[config.mk]
export PLATFORM = ihp-sg13g2
export DESIGN_NAME = uart_wb_debug_master
export DESIGN_NICKNAME = d
export VERILOG_FILES = /design/src/rtl/uart_wb_debug_master.sv
export SDC_FILE = /design/constraint.sdc
export NUM_CORES = 1
export LEC_CHECK = 0
export CORE_ASPECT_RATIO = 1.4
export CORE_MARGIN = 25
export CORE_UTILIZATION = 62
export CTS_CLUSTER_SIZE = 4
export DETAILED_ROUTE_END_ITERATION = 8
export DONT_BUFFER_PORTS = 1
export GPL_ROUTABILITY_DRIVEN = 0
export GPL_TIMING_DRIVEN = 0
export HOLD_SLACK_MARGIN = 0.12
export PLACE_DENSITY = 0.91
export SETUP_SLACK_MARGIN = 0.5
export SKIP_LAST_GASP = 1
export SLEW_MARGIN = 20
export SYNTH_ARGS = -nofsm -noshare
export SYNTH_HDL_FRONTEND = slang
export SYNTH_SLANG_ARGS = --single-unit
[constraint.sdc]
create_clock -name clock -period 1.6 [get_ports clock]
set_input_delay 0 -clock clock [delete_from_list [all_inputs] [get_ports clock]]
set_output_delay 0 -clock clock [all_outputs]
set_load 0.02 [all_outputs]
[src/rtl/uart_wb_debug_master.sv]
// Host debug bridge: 8N1 UART command frames drive single 32-bit Wishbone cycles,
// and the status byte (plus read data) goes back over UART TX.
module uart_wb_debug_master #(
  parameter int unsigned CLK_DIV    = 208,
  parameter int unsigned WB_TIMEOUT = 255
) (
  input  logic        clock,
  input  logic        reset_n,
  input  logic        uart_rx_i,
  output logic        uart_tx_o,
  output logic [31:0] wb_adr_o,
  output logic [31:0] wb_dat_o,
  input  logic [31:0] wb_dat_i,
  output logic [3:0]  wb_sel_o,
  output logic        wb_we_o,
  output logic        wb_cyc_o,
  output logic        wb_stb_o,
  input  logic        wb_ack_i,
  input  logic        wb_err_i,
  output logic        busy_o
);

  localparam int unsigned CW = 16;
  localparam logic [CW-1:0] BIT_LAST  = CW'(CLK_DIV - 1);
  localparam logic [CW-1:0] HALF_LAST = CW'(CLK_DIV / 2 - 1);
  localparam logic [CW-1:0] TOUT_LAST = CW'(WB_TIMEOUT - 1);
  localparam logic [7:0]    CMD_WR    = 8'h57;
  localparam logic [7:0]    CMD_RD    = 8'h52;
  localparam logic [7:0]    ST_OK     = 8'h4B;
  localparam logic [7:0]    ST_ERR    = 8'h45;

  typedef enum logic [2:0] {S_IDLE, S_ADDR, S_DATA, S_BUS, S_RESP} state_t;

  state_t state, state_nxt;

  // UART receive path
  logic          rx_meta, rx_sync, rx_prev;
  logic          rx_busy;
  logic [CW-1:0] rx_cnt;
  logic [3:0]    rx_bit;
  logic [7:0]    rx_shift;
  logic          rx_valid, rx_ferr;

  // UART transmit path
  logic          tx_busy;
  logic [CW-1:0] tx_cnt;
  logic [3:0]    tx_bit;
  logic [8:0]    tx_shift;
  logic          tx_end_c, tx_ready_c, tx_start_c;
  logic [7:0]    tx_byte_c;

  // Frame/bus bookkeeping
  logic          we_q, ok_q;
  logic [1:0]    byte_cnt;
  logic [2:0]    tx_idx;
  logic [2:0]    resp_len_c;
  logic [CW-1:0] tout_cnt;
  logic [31:0]   rdata_q;

  assign wb_stb_o = wb_cyc_o;

  // Start bit is confirmed at mid-bit; data and stop bits follow one bit period apart.
  always_ff @(posedge clock) begin
    if (!reset_n) begin
      rx_meta  <= 1'b1;
      rx_sync  <= 1'b1;
      rx_prev  <= 1'b1;
      rx_busy  <= 1'b0;
      rx_cnt   <= '0;
      rx_bit   <= '0;
      rx_shift <= '0;
      rx_valid <= 1'b0;
      rx_ferr  <= 1'b0;
    end else begin
      rx_meta  <= uart_rx_i;
      rx_sync  <= rx_meta;
      rx_prev  <= rx_sync;
      rx_valid <= 1'b0;
      rx_ferr  <= 1'b0;
      if (!rx_busy) begin
        if (rx_prev && !rx_sync) begin
          rx_busy <= 1'b1;
          rx_cnt  <= '0;
          rx_bit  <= '0;
        end
      end else if (rx_bit == 4'd0) begin
        if (rx_cnt == HALF_LAST) begin
          rx_cnt <= '0;
          if (rx_sync) rx_busy <= 1'b0;
          else         rx_bit  <= 4'd1;
        end else begin
          rx_cnt <= rx_cnt + CW'(1);
        end
      end else if (rx_cnt == BIT_LAST) begin
        rx_cnt <= '0;
        if (rx_bit == 4'd9) begin
          rx_busy  <= 1'b0;
          rx_valid <= rx_sync;
          rx_ferr  <= !rx_sync;
        end else begin
          rx_shift <= {rx_sync, rx_shift[7:1]};
          rx_bit   <= rx_bit + 4'd1;
        end
      end else begin
        rx_cnt <= rx_cnt + CW'(1);
      end
    end
  end

  // The stop bit's final cycle doubles as a load slot so consecutive bytes abut.
  assign tx_end_c   = tx_busy && (tx_bit == 4'd9) && (tx_cnt == BIT_LAST);
  assign tx_ready_c = !tx_busy || tx_end_c;

  always_ff @(posedge clock) begin
    if (!reset_n) begin
      tx_busy   <= 1'b0;
      tx_cnt    <= '0;
      tx_bit    <= '0;
      tx_shift  <= '1;
      uart_tx_o <= 1'b1;
    end else if (tx_start_c) begin
      tx_busy   <= 1'b1;
      tx_cnt    <= '0;
      tx_bit    <= '0;
      tx_shift  <= {1'b1, tx_byte_c};
      uart_tx_o <= 1'b0;
    end else if (tx_busy) begin
      if (tx_cnt == BIT_LAST) begin
        tx_cnt <= '0;
        if (tx_bit == 4'd9) begin
          tx_busy   <= 1'b0;
          uart_tx_o <= 1'b1;
        end else begin
          uart_tx_o <= tx_shift[0];
          tx_shift  <= {1'b1, tx_shift[8:1]};
          tx_bit    <= tx_bit + 4'd1;
        end
      end else begin
        tx_cnt <= tx_cnt + CW'(1);
      end
    end
  end

  assign resp_len_c = (ok_q && !we_q) ? 3'd5 : 3'd1;

  always_ff @(posedge clock) begin
    if (!reset_n) state <= S_IDLE;
    else          state <= state_nxt;
  end

  // Next-state and response byte selection
  always_comb begin
    state_nxt  = state;
    tx_start_c = 1'b0;
    tx_byte_c  = ok_q ? ST_OK : ST_ERR;
    case (tx_idx)
      3'd1:    tx_byte_c = rdata_q[31:24];
      3'd2:    tx_byte_c = rdata_q[23:16];
      3'd3:    tx_byte_c = rdata_q[15:8];
      3'd4:    tx_byte_c = rdata_q[7:0];
      default: ;
    endcase
    case (state)
      S_IDLE: begin
        if (rx_valid && (rx_shift == CMD_WR || rx_shift == CMD_RD)) state_nxt = S_ADDR;
      end
      S_ADDR: begin
        if (rx_ferr)                              state_nxt = S_IDLE;
        else if (rx_valid && byte_cnt == 2'd3)    state_nxt = we_q ? S_DATA : S_BUS;
      end
      S_DATA: begin
        if (rx_ferr)                              state_nxt = S_IDLE;
        else if (rx_valid && byte_cnt == 2'd3)    state_nxt = S_BUS;
      end
      S_BUS: begin
        if (wb_ack_i || wb_err_i || tout_cnt == TOUT_LAST) state_nxt = S_RESP;
      end
      S_RESP: begin
        if (tx_ready_c) begin
          if (tx_idx == resp_len_c) state_nxt  = S_IDLE;
          else                      tx_start_c = 1'b1;
        end
      end
      default: state_nxt = S_IDLE;
    endcase
  end

  // Bus master registers; address/data hold after a cycle until the next frame shifts in.
  always_ff @(posedge clock) begin
    if (!reset_n) begin
      busy_o   <= 1'b0;
      we_q     <= 1'b0;
      ok_q     <= 1'b0;
      byte_cnt <= '0;
      tx_idx   <= '0;
      tout_cnt <= '0;
      rdata_q  <= '0;
      wb_adr_o <= '0;
      wb_dat_o <= '0;
      wb_sel_o <= '0;
      wb_we_o  <= 1'b0;
      wb_cyc_o <= 1'b0;
    end else begin
      busy_o <= (state_nxt != S_IDLE);
      if (state == S_IDLE && state_nxt == S_ADDR) begin
        we_q     <= (rx_shift == CMD_WR);
        byte_cnt <= '0;
      end
      if (rx_valid && state == S_ADDR) begin
        wb_adr_o <= {wb_adr_o[23:0], rx_shift};
        byte_cnt <= byte_cnt + 2'd1;
      end
      if (rx_valid && state == S_DATA) begin
        wb_dat_o <= {wb_dat_o[23:0], rx_shift};
        byte_cnt <= byte_cnt + 2'd1;
      end
      if (state != S_BUS && state_nxt == S_BUS) begin
        wb_cyc_o <= 1'b1;
        wb_sel_o <= 4'hF;
        wb_we_o  <= we_q;
        tout_cnt <= '0;
      end
      if (state == S_BUS) begin
        tout_cnt <= tout_cnt + CW'(1);
        if (state_nxt == S_RESP) begin
          wb_cyc_o <= 1'b0;
          wb_sel_o <= '0;
          wb_we_o  <= 1'b0;
          ok_q     <= wb_ack_i;
          tx_idx   <= '0;
          if (wb_ack_i && !we_q) rdata_q <= wb_dat_i;
        end
      end
      if (tx_start_c) tx_idx <= tx_idx + 3'd1;
    end
  end

endmodule
After elaboration in Yosys (flattened, before gate mapping)
Cells that the tools add are included.
{"block": "classes", "mux": 65, "reduce_logical": 38, "n_eq_ne": 27, "n_addsub": 7, "bitwise_logic": 6}
{"op": "2-to-1 mux 16 bit", "n": 8}
{"op": "adder 16 x 1 -> 16 bit (second input constant)", "n": 3}
{"op": "equality test 16 x 8 -> 1 bit (second input constant)", "n": 3}
{"op": "2-to-1 mux 4 bit", "n": 11}
{"op": "2-to-1 mux 3 bit", "n": 12}
{"op": "2-to-1 mux 8 bit", "n": 4}
{"op": "case mux 8 bit (4 select lines)", "n": 1}
{"op": "2-to-1 mux 1 bit", "n": 25}
{"op": "equality test 16 x 7 -> 1 bit (second input constant)", "n": 1}
{"op": "equality test 8 x 7 -> 1 bit (second input constant)", "n": 2}
{"op": "equality test 3 x 2 -> 1 bit (second input constant)", "n": 5}
{"op": "case mux 3 bit (5 select lines)", "n": 1}
{"op": "nonzero test 2 bit", "n": 6}
{"op": "logical AND 1 bit", "n": 11}
{"op": "equality test 3 x 1 -> 1 bit (second input constant)", "n": 3}
{"op": "equality test 3 bit (second input constant)", "n": 3}
{"op": "AND reduction 3 bit", "n": 3}
{"op": "adder 4 x 1 -> 4 bit (second input constant)", "n": 2}
{"op": "equality test 4 bit (second input constant)", "n": 2}
{"op": "2-to-1 mux 2 bit", "n": 3}
{"op": "!= test 3 x 2 -> 1 bit (second input constant)", "n": 2}
{"op": "!= test 3 bit (second input constant)", "n": 2}
{"op": "inverter 1 bit", "n": 6}
{"op": "AND reduction 2 bit", "n": 3}
{"op": "other kinds (15)", "n": 21}
{"block": "totals", "reg_bits": 193, "output_inout_bits": 73, "elab_cells": 170, "inputBits": 37}

Logic depth before layout (Yosys ltp)
Gate-level depths: netlist of run 1.
{"block": "logic_depth", "depth_word": 12, "mapped_depth": 10, "ltp_nobuf": 6}

Least setup slack after synthesis of run 1
No wires, ideal clock.
{"block": "synth_timing", "path_type": "register to register", "from": "register tx_cnt[12]", "to": "register tx_shift[3]", "path_buffers": 2, "setup_time_ns": 0.131, "required_time_ns": 1.469, "arrival_ns": 1.276, "setup_slack_ns": 0.193, "synth_period_minus_slack_ns": 1.407, "stages_incl_launch_ff": 9, "path_cell_list": "dfrbpq_1 -> nor4_2 -> nand4_1 -> or4_1 -> a221oi_1 -> buf_2 -> buf_8 -> and4_1 -> a22oi_1"}
{"block": "synth_between", "elab_chain_cells": 7, "word_cells_on_any_way": 10, "cone_classes": "eq/ne: 2; mux: 3; reduce/logical: 5"}
{"element": "start: declaration", "line_no": "46", "rtl": "logic [CW-1:0] tx_cnt;"}
{"element": "start signal: assignment", "line_no": "139", "rtl": "tx_cnt <= tx_cnt + CW'(1);"}
{"element": "equality test 16 x 8 -> 1 bit *", "line_no": "111, 128"}
{"element": "logical AND 1 bit", "line_no": "111", "rtl": "assign tx_end_c = tx_busy && (tx_bit == 4'd9) && (tx_cnt == BIT_LAST);"}
{"element": "logical OR 1 bit", "line_no": "112", "rtl": "assign tx_ready_c = !tx_busy || tx_end_c;"}
{"element": "2-to-1 mux 1 bit", "line_no": "179", "rtl": "if (tx_ready_c) begin"}
{"element": "2-to-1 mux 1 bit", "line_no": "163", "rtl": "case (state)"}
{"element": "!= test 2 bit (no line) / nonzero test 2 bit (equally long branches)"}
{"element": "AND reduction 3 bit (no line)"}
{"element": "end signal: assignment", "line_no": "125", "rtl": "tx_shift <= {1'b1, tx_byte_c};"}
{"element": "end signal: assignment", "line_no": "135", "rtl": "tx_shift <= {1'b1, tx_shift[8:1]};"}
{"element": "end: declaration", "line_no": "48", "rtl": "logic [8:0] tx_shift;"}
Every way passes the cells marked *; elsewhere a longest branch is shown, timed or not.
A chain may end at the register's enable or synchronous reset.

Worst setup path after layout of run 1
{"block": "layout_timing", "from": "register tx_cnt[4]", "to": "register tx_shift[3]"}
Same word-level chain as after synthesis.

==> metrics.txt, run 1 <==
status=finished with violations; failing checks=max-fanout violations, negative setup slack; CP delay by family, top=simple AND/OR/NAND/NOR gates; root buffer cell=buf_8; global-route wire length before repair=~74000 µm; share of layout cells above drive strength 1=0.268; Final ANT Viol Nets=0; # nets final=1631; final WL=67100 µm; number of top-level pins=110; critical path's largest stage delay=0.27 ns; Final Cycle Share=1.18; Die Ht=249 µm; Area Overhead vs Synth=52.1%; CP max stage cell=or4_1; CP Cell Sequence=nor4_2, nand4_1, or4_1, a221oi_1, buf_2, buf_8, buf_16, and4_1, a22oi_1; final setup vio count=39; total track usage=0.137; max-fanout violation count=1; Metal3 GRT Util=0.160; Multi-input gate area=8080 µm²; Mapped Area=17600 µm²; peak supply drop=13.9 mV; Peak Freq=530 MHz; RSZ-0062 raised after global routing=yes; Metal2 usage=0.383; Die X=192 µm; cell taking the most area after synthesis=dfrbpq_1; Remaining Overflow, GRT=0; initial antenna violation count=0; Clock Sinks=193; Ys Warns=1; Lkg Pwr=414 nW; most frequent cells after synthesis=193 x dfrbpq_1, 171 x a21oi_1, 149 x nand2_1; CP Capture Type=register; actual slew at the worst max-slew pin=about 0.34 ns; Metal4 WL post-DR=between 15000 and 20000 µm; # rows=52; Skew-Pair Late Insertion Delay=0.39 ns; startpoint class of the critical path=register; CTS tree=built; Crit Path Category=register to register; Gate Count Post-Synth=1076; clock slew at reported path FFs=0.04 ns; Placed Cells incl. Taps=1326; Slew HR=0.863; WL/cell=approximately 42 µm; tap cells=0; Clock Tree Buf Depth=3; max-slew violation count=0; Final min period=approximately 1.9 ns; Metal2 WL=29700 µm; dpl hpwl=27700 µm; final hold slack=0.158 ns; pin count of the biggest net entering global routing=17; Pre-Repair DR Iteration Count=7; non-filler cells, final=between 1500 and 2000; dominant cells by area after synthesis=dfrbpq_1 54%, a21oi_1 8.8%, nand2_1 6.2%; initial core utilization=0.631; Reg area=9500 µm²; Seq cells post-synth=193; Mean Syn Cell Area=16.3 µm²; Vias/cell=around 7.5; Hold Fails Final Rpt=0; WP data required=approximately 1.9 ns; Detail Route Metal3 WL=21500 µm; Pwr Density=between 400 and 500 nW/µm²; CTS buffer count=49; most frequent cell after synthesis=dfrbpq_1; HP Class=input pin to register; via count=around 12000; port bufs=0; area of the core=27800 µm²; First DRT Iteration DRCs=1930; Synth top area share=0.538; number of global-route vias before repair=between 9000 and 10000; Yosys cell types=35; diode count=0; Buf/Inv on CP=3; GR peak layer=Metal2; sequential fraction of the synthesis area=0.538; worst-path fanout max=8; DIE AREA=47900 µm²; number of filler instances in the final layout=381; total of max-cap violations=0; Top FF cell, synth=dfrbpq_1; fin worst setup slack=-0.287 ns; H-tree depth=5; Layout Skew=0.0270 ns; Metal4 usage=0.0322; CP arrival=between 2 and 2.5 ns; Remaining DRCs=0
layout make-up:
cell class	count	area share
clock inverter	1	0.000204
timing repair buffer	275	0.166
buffer	91	0.0620
clock buffer	51	0.0568
sequential	193	0.355
multi-input combinational	770	0.302
inverter	21	0.00435
tie	193	0.0524
cells by family (layout without fill, tap and decap cells):
group,count (synthesis),after routing,synth area share
xor+xnor,26,26,0.0215
compound gates,241,241,0.130
simple gates,492,492,0.246
mux,11,11,0.0114
other cells,1,193,0.000413
flops,193,193,0.538
buf+inv,112,439,0.0522
worst paths after layout:
check                             startpoint           to  slack, ns  cells after the start
worst max-delay path               tx_cnt[4]  tx_shift[3]      -0.29                      9
worst min-delay path            wb_dat_i[17]  rdata_q[17]       0.16                      3
worst max register to register     tx_cnt[4]  tx_shift[3]      -0.29                      9
worst min register to register       rx_meta      rx_sync       0.30                      1
layout by cell type (no fill, tap or decap), types with 14 or more instances in the layout:
master           n
nand4_1         18
a21oi_1         94
tiehi          193
a21o_1          14
nand2b_1        45
buf_2           54
nor2_2          36
nand2_1         92
buf_1          140
nor2_1          36
a21oi_2         77
o21ai_1         39
nand2_2         57
xor2_1          14
or2_1           17
buf_16          67
inv_1           21
nand3_1         97
buf_8           75
dfrbpq_2        24
dfrbpq_1       169
nor2b_1         22
dlygate4sd3_1   72
worst reg2reg max path, stage by stage, from the launching register on:
cell,delay (ns)
dfrbpq_2,0.19
nor4_2,0.17
nand4_1,0.23
or4_1,0.27
a221oi_1,0.27
buf_2,0.22
buf_8,0.12
buf_16,0.07
and4_1,0.16
a22oi_1,0.08
per-stage QoR:
stage          TNS, ns  instance area (µm²)  utilization  total power [mW]  worst slack, ns
2_1_floorplan        0                19100            -              6.68            0.234
3_3_place_gp         0                19100        0.686              6.71           0.0474
3_5_place_dp     -3.98                19500        0.701              6.73           -0.264
4_1_cts              0                23900        0.860              11.3           0.0557
5_1_grt          -9.14                26700        0.960              11.8           -0.330
6_report         -6.82                26700        0.960              11.6           -0.287
flip-flops by register name, summed over array words and instances (netlist names), 2 cells and up:
register / flops
byte_cnt: 2
rdata_q: 32
rx_bit: 4
rx_cnt: 16
rx_shift: 8
state: 3
tout_cnt: 16
tx_bit: 4
tx_cnt: 16
tx_idx: 3
tx_shift: 8
wb_adr_o: 32
wb_dat_o: 32
wb_sel_o: 4
report_power, final:
group	total, mW	switching [mW]	internal, mW
registers	6.50	0.00329	6.50
logic	0.389	0.238	0.151
clock network	4.74	1.75	2.99
what timing repair did:
| action | CTS | global route |
|---|---|---|
| hold buffers | 72 | 0 |
| gates resized for setup | 184 | 290 |
| pin swaps | 89 | 120 |
| hold endpoints to repair | 72 | 0 |
| setup buffers | 84 | 59 |
| gates cloned | 0 | 0 |
| setup endpoints to repair | 176 | 176 |
metal layers:
metal,up-vias,share of wire
Metal1,4689,-
Metal2,5611,0.44
Metal3,1563,0.32
Metal4,52,0.23
Metal5,-,0.0023
Note: power is estimated with default switching activity, not from simulation.
==> inputs of run 2 (changes only) <==
CORE_UTILIZATION = 56   (was 62)
PLACE_DENSITY = 0.87   (was 0.91)
clock period = 1.7 ns   (was 1.6 ns; I/O delays follow)
==> run 2 against run 1 <==
Net effect: the run ends with negative hold slack, max-fanout violations unresolved; clock skew decreased by 0.019 ns; maximum frequency increased by 15%; sequential power decreased by 5.8%; critical path depth unchanged; die area increased by 8.2%; clock power decreased by 9.5%; cell count decreased by 0.82%; final area decreased by 6.2%; highest routed layer unchanged; routed wire length decreased by 23%.
==> metrics.txt, run 2 (synthesis gave the netlist of run 1 again) <==
status=finished with violations; failing checks=negative hold slack, max-fanout violations; share of layout cells above drive strength 1=0.216 (-0.0522); Area Overhead vs Synth=42.6%; Detail Route Metal3 WL=17600 µm (-18%); dpl hpwl=27600 µm (-0.21%); post-route cell area=25100 µm² (-6.2%); tap cells=0 (unchanged); hold path depth=3 (unchanged); Remaining DRCs=0 (unchanged); worst r2r path cells=9 (unchanged); setup_tns=0 ns (+6.82 ns); Pwr Density=429 nW/µm² (-1.5%); clock slew at reported path FFs=0.03 ns (about the same); final WL=51400 µm (-23%); via count=10523 (-12%); Layout Skew=0.00785 ns (-0.0192 ns); Hold Path Origin=reset_n; worst-path fanout max=5 (-3); First DRT Iteration DRCs=1157 (-40%); Peak Freq=611 MHz (+15%); CTS tree=built; CP arrival=1.85 ns (-0.30 ns); setup slack, reg-to-reg=0.06 ns (+0.35 ns); sequential fraction of design power=0.570 (+0.011); Design Power=10.7 mW (-7.6%); Pint=9.07 mW (-5.9%); number of top-level pins=110 (unchanged); CTS buffer count=49 (unchanged); Final Cycle Share=0.963 (-0.217); Clock Tree Buf Depth=3 (unchanged); Vias/cell=6.65 (-11%); clock share of power=0.400 (-0.008); actual slew at the worst max-slew pin=0.333 ns (-0.00909 ns); initial core utilization=0.566 (-0.0652); max-slew violation count=0 (unchanged); pin count of the biggest net entering global routing=17 (unchanged); Placement Cell Area=19500 µm² (-0.32%); WP data required=1.92 ns (+0.06 ns); startpoint class of the critical path=register; number of global-route vias before repair=9259 (-4.1%); # rows=55 (+5.8%); WL/cell=32.5 µm (-23%); HP Class=input pin to register; root buffer cell=buf_8; area of the core=31000 µm² (+12%); port bufs=0 (unchanged); initial antenna violation count=0 (unchanged); number of filler instances in the final layout=960 (+150%); H-tree depth=5 (unchanged); Crit Path Category=register to register; biggest regs=rdata_q (32), wb_adr_o (32), wb_dat_o (32); net load switching power=1.67 mW (-16%); Slew HR=0.867 (+0.00363); Clock Sinks=193 (unchanged); Pre-Repair DR Iteration Count=4 (-3); r2r startpoint=rx_cnt[9]; max-fanout violation count=1 (unchanged); DIE AREA=51800 µm² (+8.2%); Skew-Pair Late Insertion Delay=0.38 ns (about the same); final setup vio count=0 (-100%); Remaining Overflow, GRT=0 (unchanged); # nets final=1617 (-0.86%); Metal2 WL=25800 µm (-13%); Hold Fails Final Rpt=1 (+1); most common cell after layout, fill and taps aside=tiehi; final hold slack=-0.0118 ns (-0.170 ns); hold endpoint=tx_shift[6]; total of max-cap violations=0 (unchanged); combinational fraction of design power=0.031 (-0.002); Final ANT Viol Nets=0 (unchanged); net switching share of the total power=0.155 (-0.0160); peak supply drop=4.27 mV (-69%); Final min period=1.64 ns (-0.251 ns); Metal4 WL post-DR=7940 µm (-49%); most frequent cells in the layout=193 x tiehi, 163 x buf_1, 162 x dfrbpq_1, 127 x a21oi_1, 117 x nand2_1; CP Capture Type=register; Reg area=9510 µm² (+0.13%); reg-to-reg endpoint=rx_valid; global-route wire length before repair=66900 µm (-9.4%); Multi-input gate area=7820 µm² (-3.3%); diode count=0 (unchanged); Die Ht=260 µm (+4.2%); Lkg Pwr=630 nW (+52%); total track usage=0.112 (-0.0250); CTS Hold Buffers Added=72 (unchanged); Die X=200 µm (+3.9%); RSZ-0062 raised after global routing=yes
## run 2: cell count changes in the layout (fill, tap and decap cells not counted), moves of 7 or more
cell      delta
buf_16      -34
a21oi_1     +33
a21oi_2     -33
nand2_1     +25
nand2_2     -25
buf_1       +23
dfrbpq_1     -7
dfrbpq_2     +7
## run 2: worst max path at each step
| stage | start | endpoint | slack [ns] | cells past startpoint |
|---|---|---|---|---|
| 6_report | rx_cnt[9] | rx_valid | 0.06 | 9 |
| 5_1_grt | rx_cnt[9] | rx_valid | -0.02 | 9 |
| 4_1_cts | tx_cnt[4] | tx_shift[6] | 0.14 | 9 |
| 3_5_place_dp | tx_cnt[9] | tx_cnt[8] | -0.1 | 10 |
| 3_3_place_gp | tx_cnt[9] | tx_shift[6] | 0.13 | 8 |
| 2_1_floorplan | tx_cnt[12] | tx_shift[3] | 0.33 | 8 |
## run 2: power by group through the flow
stage          clock network (mW)  registers, mW  logic [mW]
6_report                     4.29           6.12       0.330
2_1_floorplan                   0           6.17       0.113
3_5_place_dp                    0           6.17       0.163
5_1_grt                      4.47           6.12       0.352
3_3_place_gp                    0           6.17       0.145
4_1_cts                      4.23           6.12       0.279
## run 2: layout make-up
type	instances	area share
flip-flops and latches	193	0.380
repair buffers	261	0.139
plain buffers	91	0.0474
clock buffers	52	0.0609
clock inverters	1	0.000217
multi-input cells	770	0.312
inverters	21	0.00456
tie cells	193	0.0559
## run 2: metrics by stage
step / std cells / utilization / worst slack, ns
after floorplan: 1268 / - / 0.334
after global placement: 1268 / 0.613 / 0.126
after detailed placement: 1326 / 0.627 / -0.0961
after CTS: 1522 / 0.753 / 0.140
after global routing: 1582 / 0.807 / -0.0185
final: 1582 / 0.807 / 0.0637
## run 2: worst max-delay path, stage by stage, from the launching register on
cell      delay (ns)
dfrbpq_2        0.21
nor4_2          0.17
nand4_1         0.11
buf_2           0.12
buf_1           0.07
buf_2           0.08
nor4_2          0.20
nand4_1         0.20
buf_2           0.15
nor3_1          0.15
## run 2: repair_timing
action	CTS	global route
pin swaps	64	83
cloned	0	0
setup buffers	71	57
resized for setup	133	208
setup endpoints to repair	164	178
hold endpoints to repair	68	20
## run 2: metal layers
metal / share of wire / GRT usage
Metal4: 0.15 / 0.0212
Metal2: 0.50 / 0.302
Metal3: 0.34 / 0.142
Metal5: 0.0012 / 0
==> inputs of run 3 (changes only) <==
CORE_UTILIZATION = 32   (was 56)
HOLD_SLACK_MARGIN = 0.1   (was 0.12)
PLACE_DENSITY = 0.58   (was 0.87)
SKIP_CTS_REPAIR_TIMING = 1   (was unset)
==> run 3 against run 2 <==
Net effect: the flow still finishes with violations (negative hold slack, max-fanout violations); power fell by 1.0%; maximum frequency rose by 3.5%; sequential cell count did not move; global-route usage fell by 5.2 points; highest routed layer unchanged; combinational power fell by 14%; non-clock buffer count fell by 47; critical path depth did not move; clock-buffer cell count fell by 1; final area fell by 3.3%; sequential power barely moved; utilization fell by 36 points; routed wire length fell by 23%.
==> metrics.txt, run 3 (synthesis gave the netlist of run 1 again) <==
Final Cycle Share=0.930 (-0.0325); Crit Path Category=register to register; max-fanout violation count=1 (unchanged); number of top-level pins=110 (unchanged); DIE AREA=81200 µm² (+57%); Reg area=9490 µm² (-0.17%); Final min period=1.58 ns (-0.0552 ns); Clock Sinks=193 (unchanged); pin count of the biggest net entering global routing=17 (unchanged); Skew-Pair Late Insertion Delay=0.38 ns (about the same); area of the core=53700 µm² (+73%); share of layout cells above drive strength 1=0.184 (-0.0311); clock slew at reported path FFs=0.03 ns (about the same); Layout Skew=0.00964 ns (+0.00179 ns); # rows=72 (+31%); Hold Fails Final Rpt=3 (+2); Metal2 WL=21500 µm (-17%); total of max-cap violations=0 (unchanged); H-tree depth=5 (unchanged); global-route wire length before repair=55400 µm (-17%); Design Power=10.6 mW (-1.0%); most common cell after layout, fill and taps aside=tiehi; startpoint class of the critical path=register; Peak Freq=632 MHz (+3.5%); Metal4 WL post-DR=1460 µm (-82%); CP Capture Type=register; number of global-route vias before repair=7989 (-14%); initial antenna violation count=0 (unchanged); dpl hpwl=28500 µm (+3.3%); most frequent cells in the layout=193 x tiehi, 171 x dfrbpq_1, 148 x a21oi_1, 135 x buf_1, 119 x nand2_1; post-placement setup slack=-0.134 ns (-0.0374 ns); Lkg Pwr=2010 nW (+220%); final hold slack=-0.0535 ns (-0.0417 ns); port bufs=0 (unchanged); final WL=39700 µm (-23%); Die X=248 µm (+24%); fin worst setup slack=0.119 ns (+0.0552 ns); HP Class=input pin to register; via count=8650 (-18%); actual slew at the worst max-slew pin=0.267 ns (-0.0667 ns); CTS tree=built; biggest regs=rdata_q (32), wb_adr_o (32), wb_dat_o (32); Final Core Density=0.451 (-0.356); First DRT Iteration DRCs=454 (-61%); status=finished with violations; setup slack, reg-to-reg=0.12 ns (+0.06 ns); max-slew violation count=0 (unchanged); Remaining DRCs=0 (unchanged); # nets final=1570 (-2.9%); CP arrival=1.84 ns (about the same); root buffer cell=buf_8; number of filler instances in the final layout=3124 (+230%); Pwr Density=439 nW/µm² (+2.3%); worst-path fanout max=5 (unchanged); Die Ht=327 µm (+26%); Remaining Overflow, GRT=0 (unchanged); WL/cell=25.9 µm (-20%); Clock Tree Buf Depth=3 (unchanged); Area Overhead vs Synth=37.9%; total track usage=0.0593 (-0.0523); failing checks=negative hold slack, max-fanout violations; diode count=0 (unchanged); CTS buffer count=49 (unchanged); tap cells=0 (unchanged); Vias/cell=5.64 (-15%); RSZ-0062 raised after global routing=yes; Final ANT Viol Nets=0 (unchanged); WP data required=1.96 ns (+0.04 ns); Pre-Repair DR Iteration Count=4 (unchanged); final setup vio count=0 (unchanged); Detail Route Metal3 WL=16700 µm (-5.2%); peak supply drop=9.42 mV (+120%); Multi-input gate area=7620 µm² (-2.6%); Slew HR=0.894 (+0.0266); initial core utilization=0.327 (-0.239)
==> run 3: cell count changes in the layout (fill, tap and decap cells not counted), sizes merged <==
cell / delta
dlygate4sd3: -10
buf: -38
==> run 3: worst paths after layout <==
check        depth (start not counted)       start           to
min                                  4     reset_n   tx_cnt[15]
min reg2reg                          1     rx_meta      rx_sync
max                                  9  tx_cnt[12]  tx_shift[6]
max reg2reg                          9  tx_cnt[12]  tx_shift[6]
==> run 3: per-layer routing <==
metal   up-vias  track usage  part of all wire
Metal2     3887        0.148              0.54
Metal3      201       0.0938              0.42
Metal5        -            0           0.00020
Metal4        2     0.000952             0.037
Metal1     4560            -                 -
==> run 3: critical path: stages (launching register included) <==
cell and delay, ns:
dfrbpq_2 0.20, nor4_2 0.14, nand4_1 0.21, or4_1 0.22
a221oi_1 0.14, buf_2 0.13, buf_8 0.09, buf_16 0.07
nand4_1 0.15, nor2b_1 0.11
==> run 3: cell type report <==
| class | instances | share of cell area |
|---|---|---|
| tie | 193 | 0.0578 |
| multi-input combinational | 770 | 0.314 |
| buffer | 91 | 0.0487 |
| clock buffer | 51 | 0.0627 |
| clock inverter | 1 | 0.000225 |
| timing repair buffer | 214 | 0.120 |
| sequential | 193 | 0.392 |
| inverter | 21 | 0.00472 |
==> run 3: where the power goes <==
| part | total (mW) | switching [mW] | internal (mW) |
|---|---|---|---|
| logic | 0.285 | 0.162 | 0.122 |
| registers | 6.12 | 0.00182 | 6.12 |
| clock network | 4.23 | 1.42 | 2.81 |
| total | 10.6 | 1.58 | 9.05 |
==> run 3: stage by stage <==
stage,std cells,instance area (µm²),setup TNS (ns)
2_1_floorplan,1268,19000,0
3_3_place_gp,1268,19000,0
3_5_place_dp,1326,19500,-1.63
4_1_cts,1378,21000,-1.76
5_1_grt,1534,24200,0
6_report,1534,24200,0
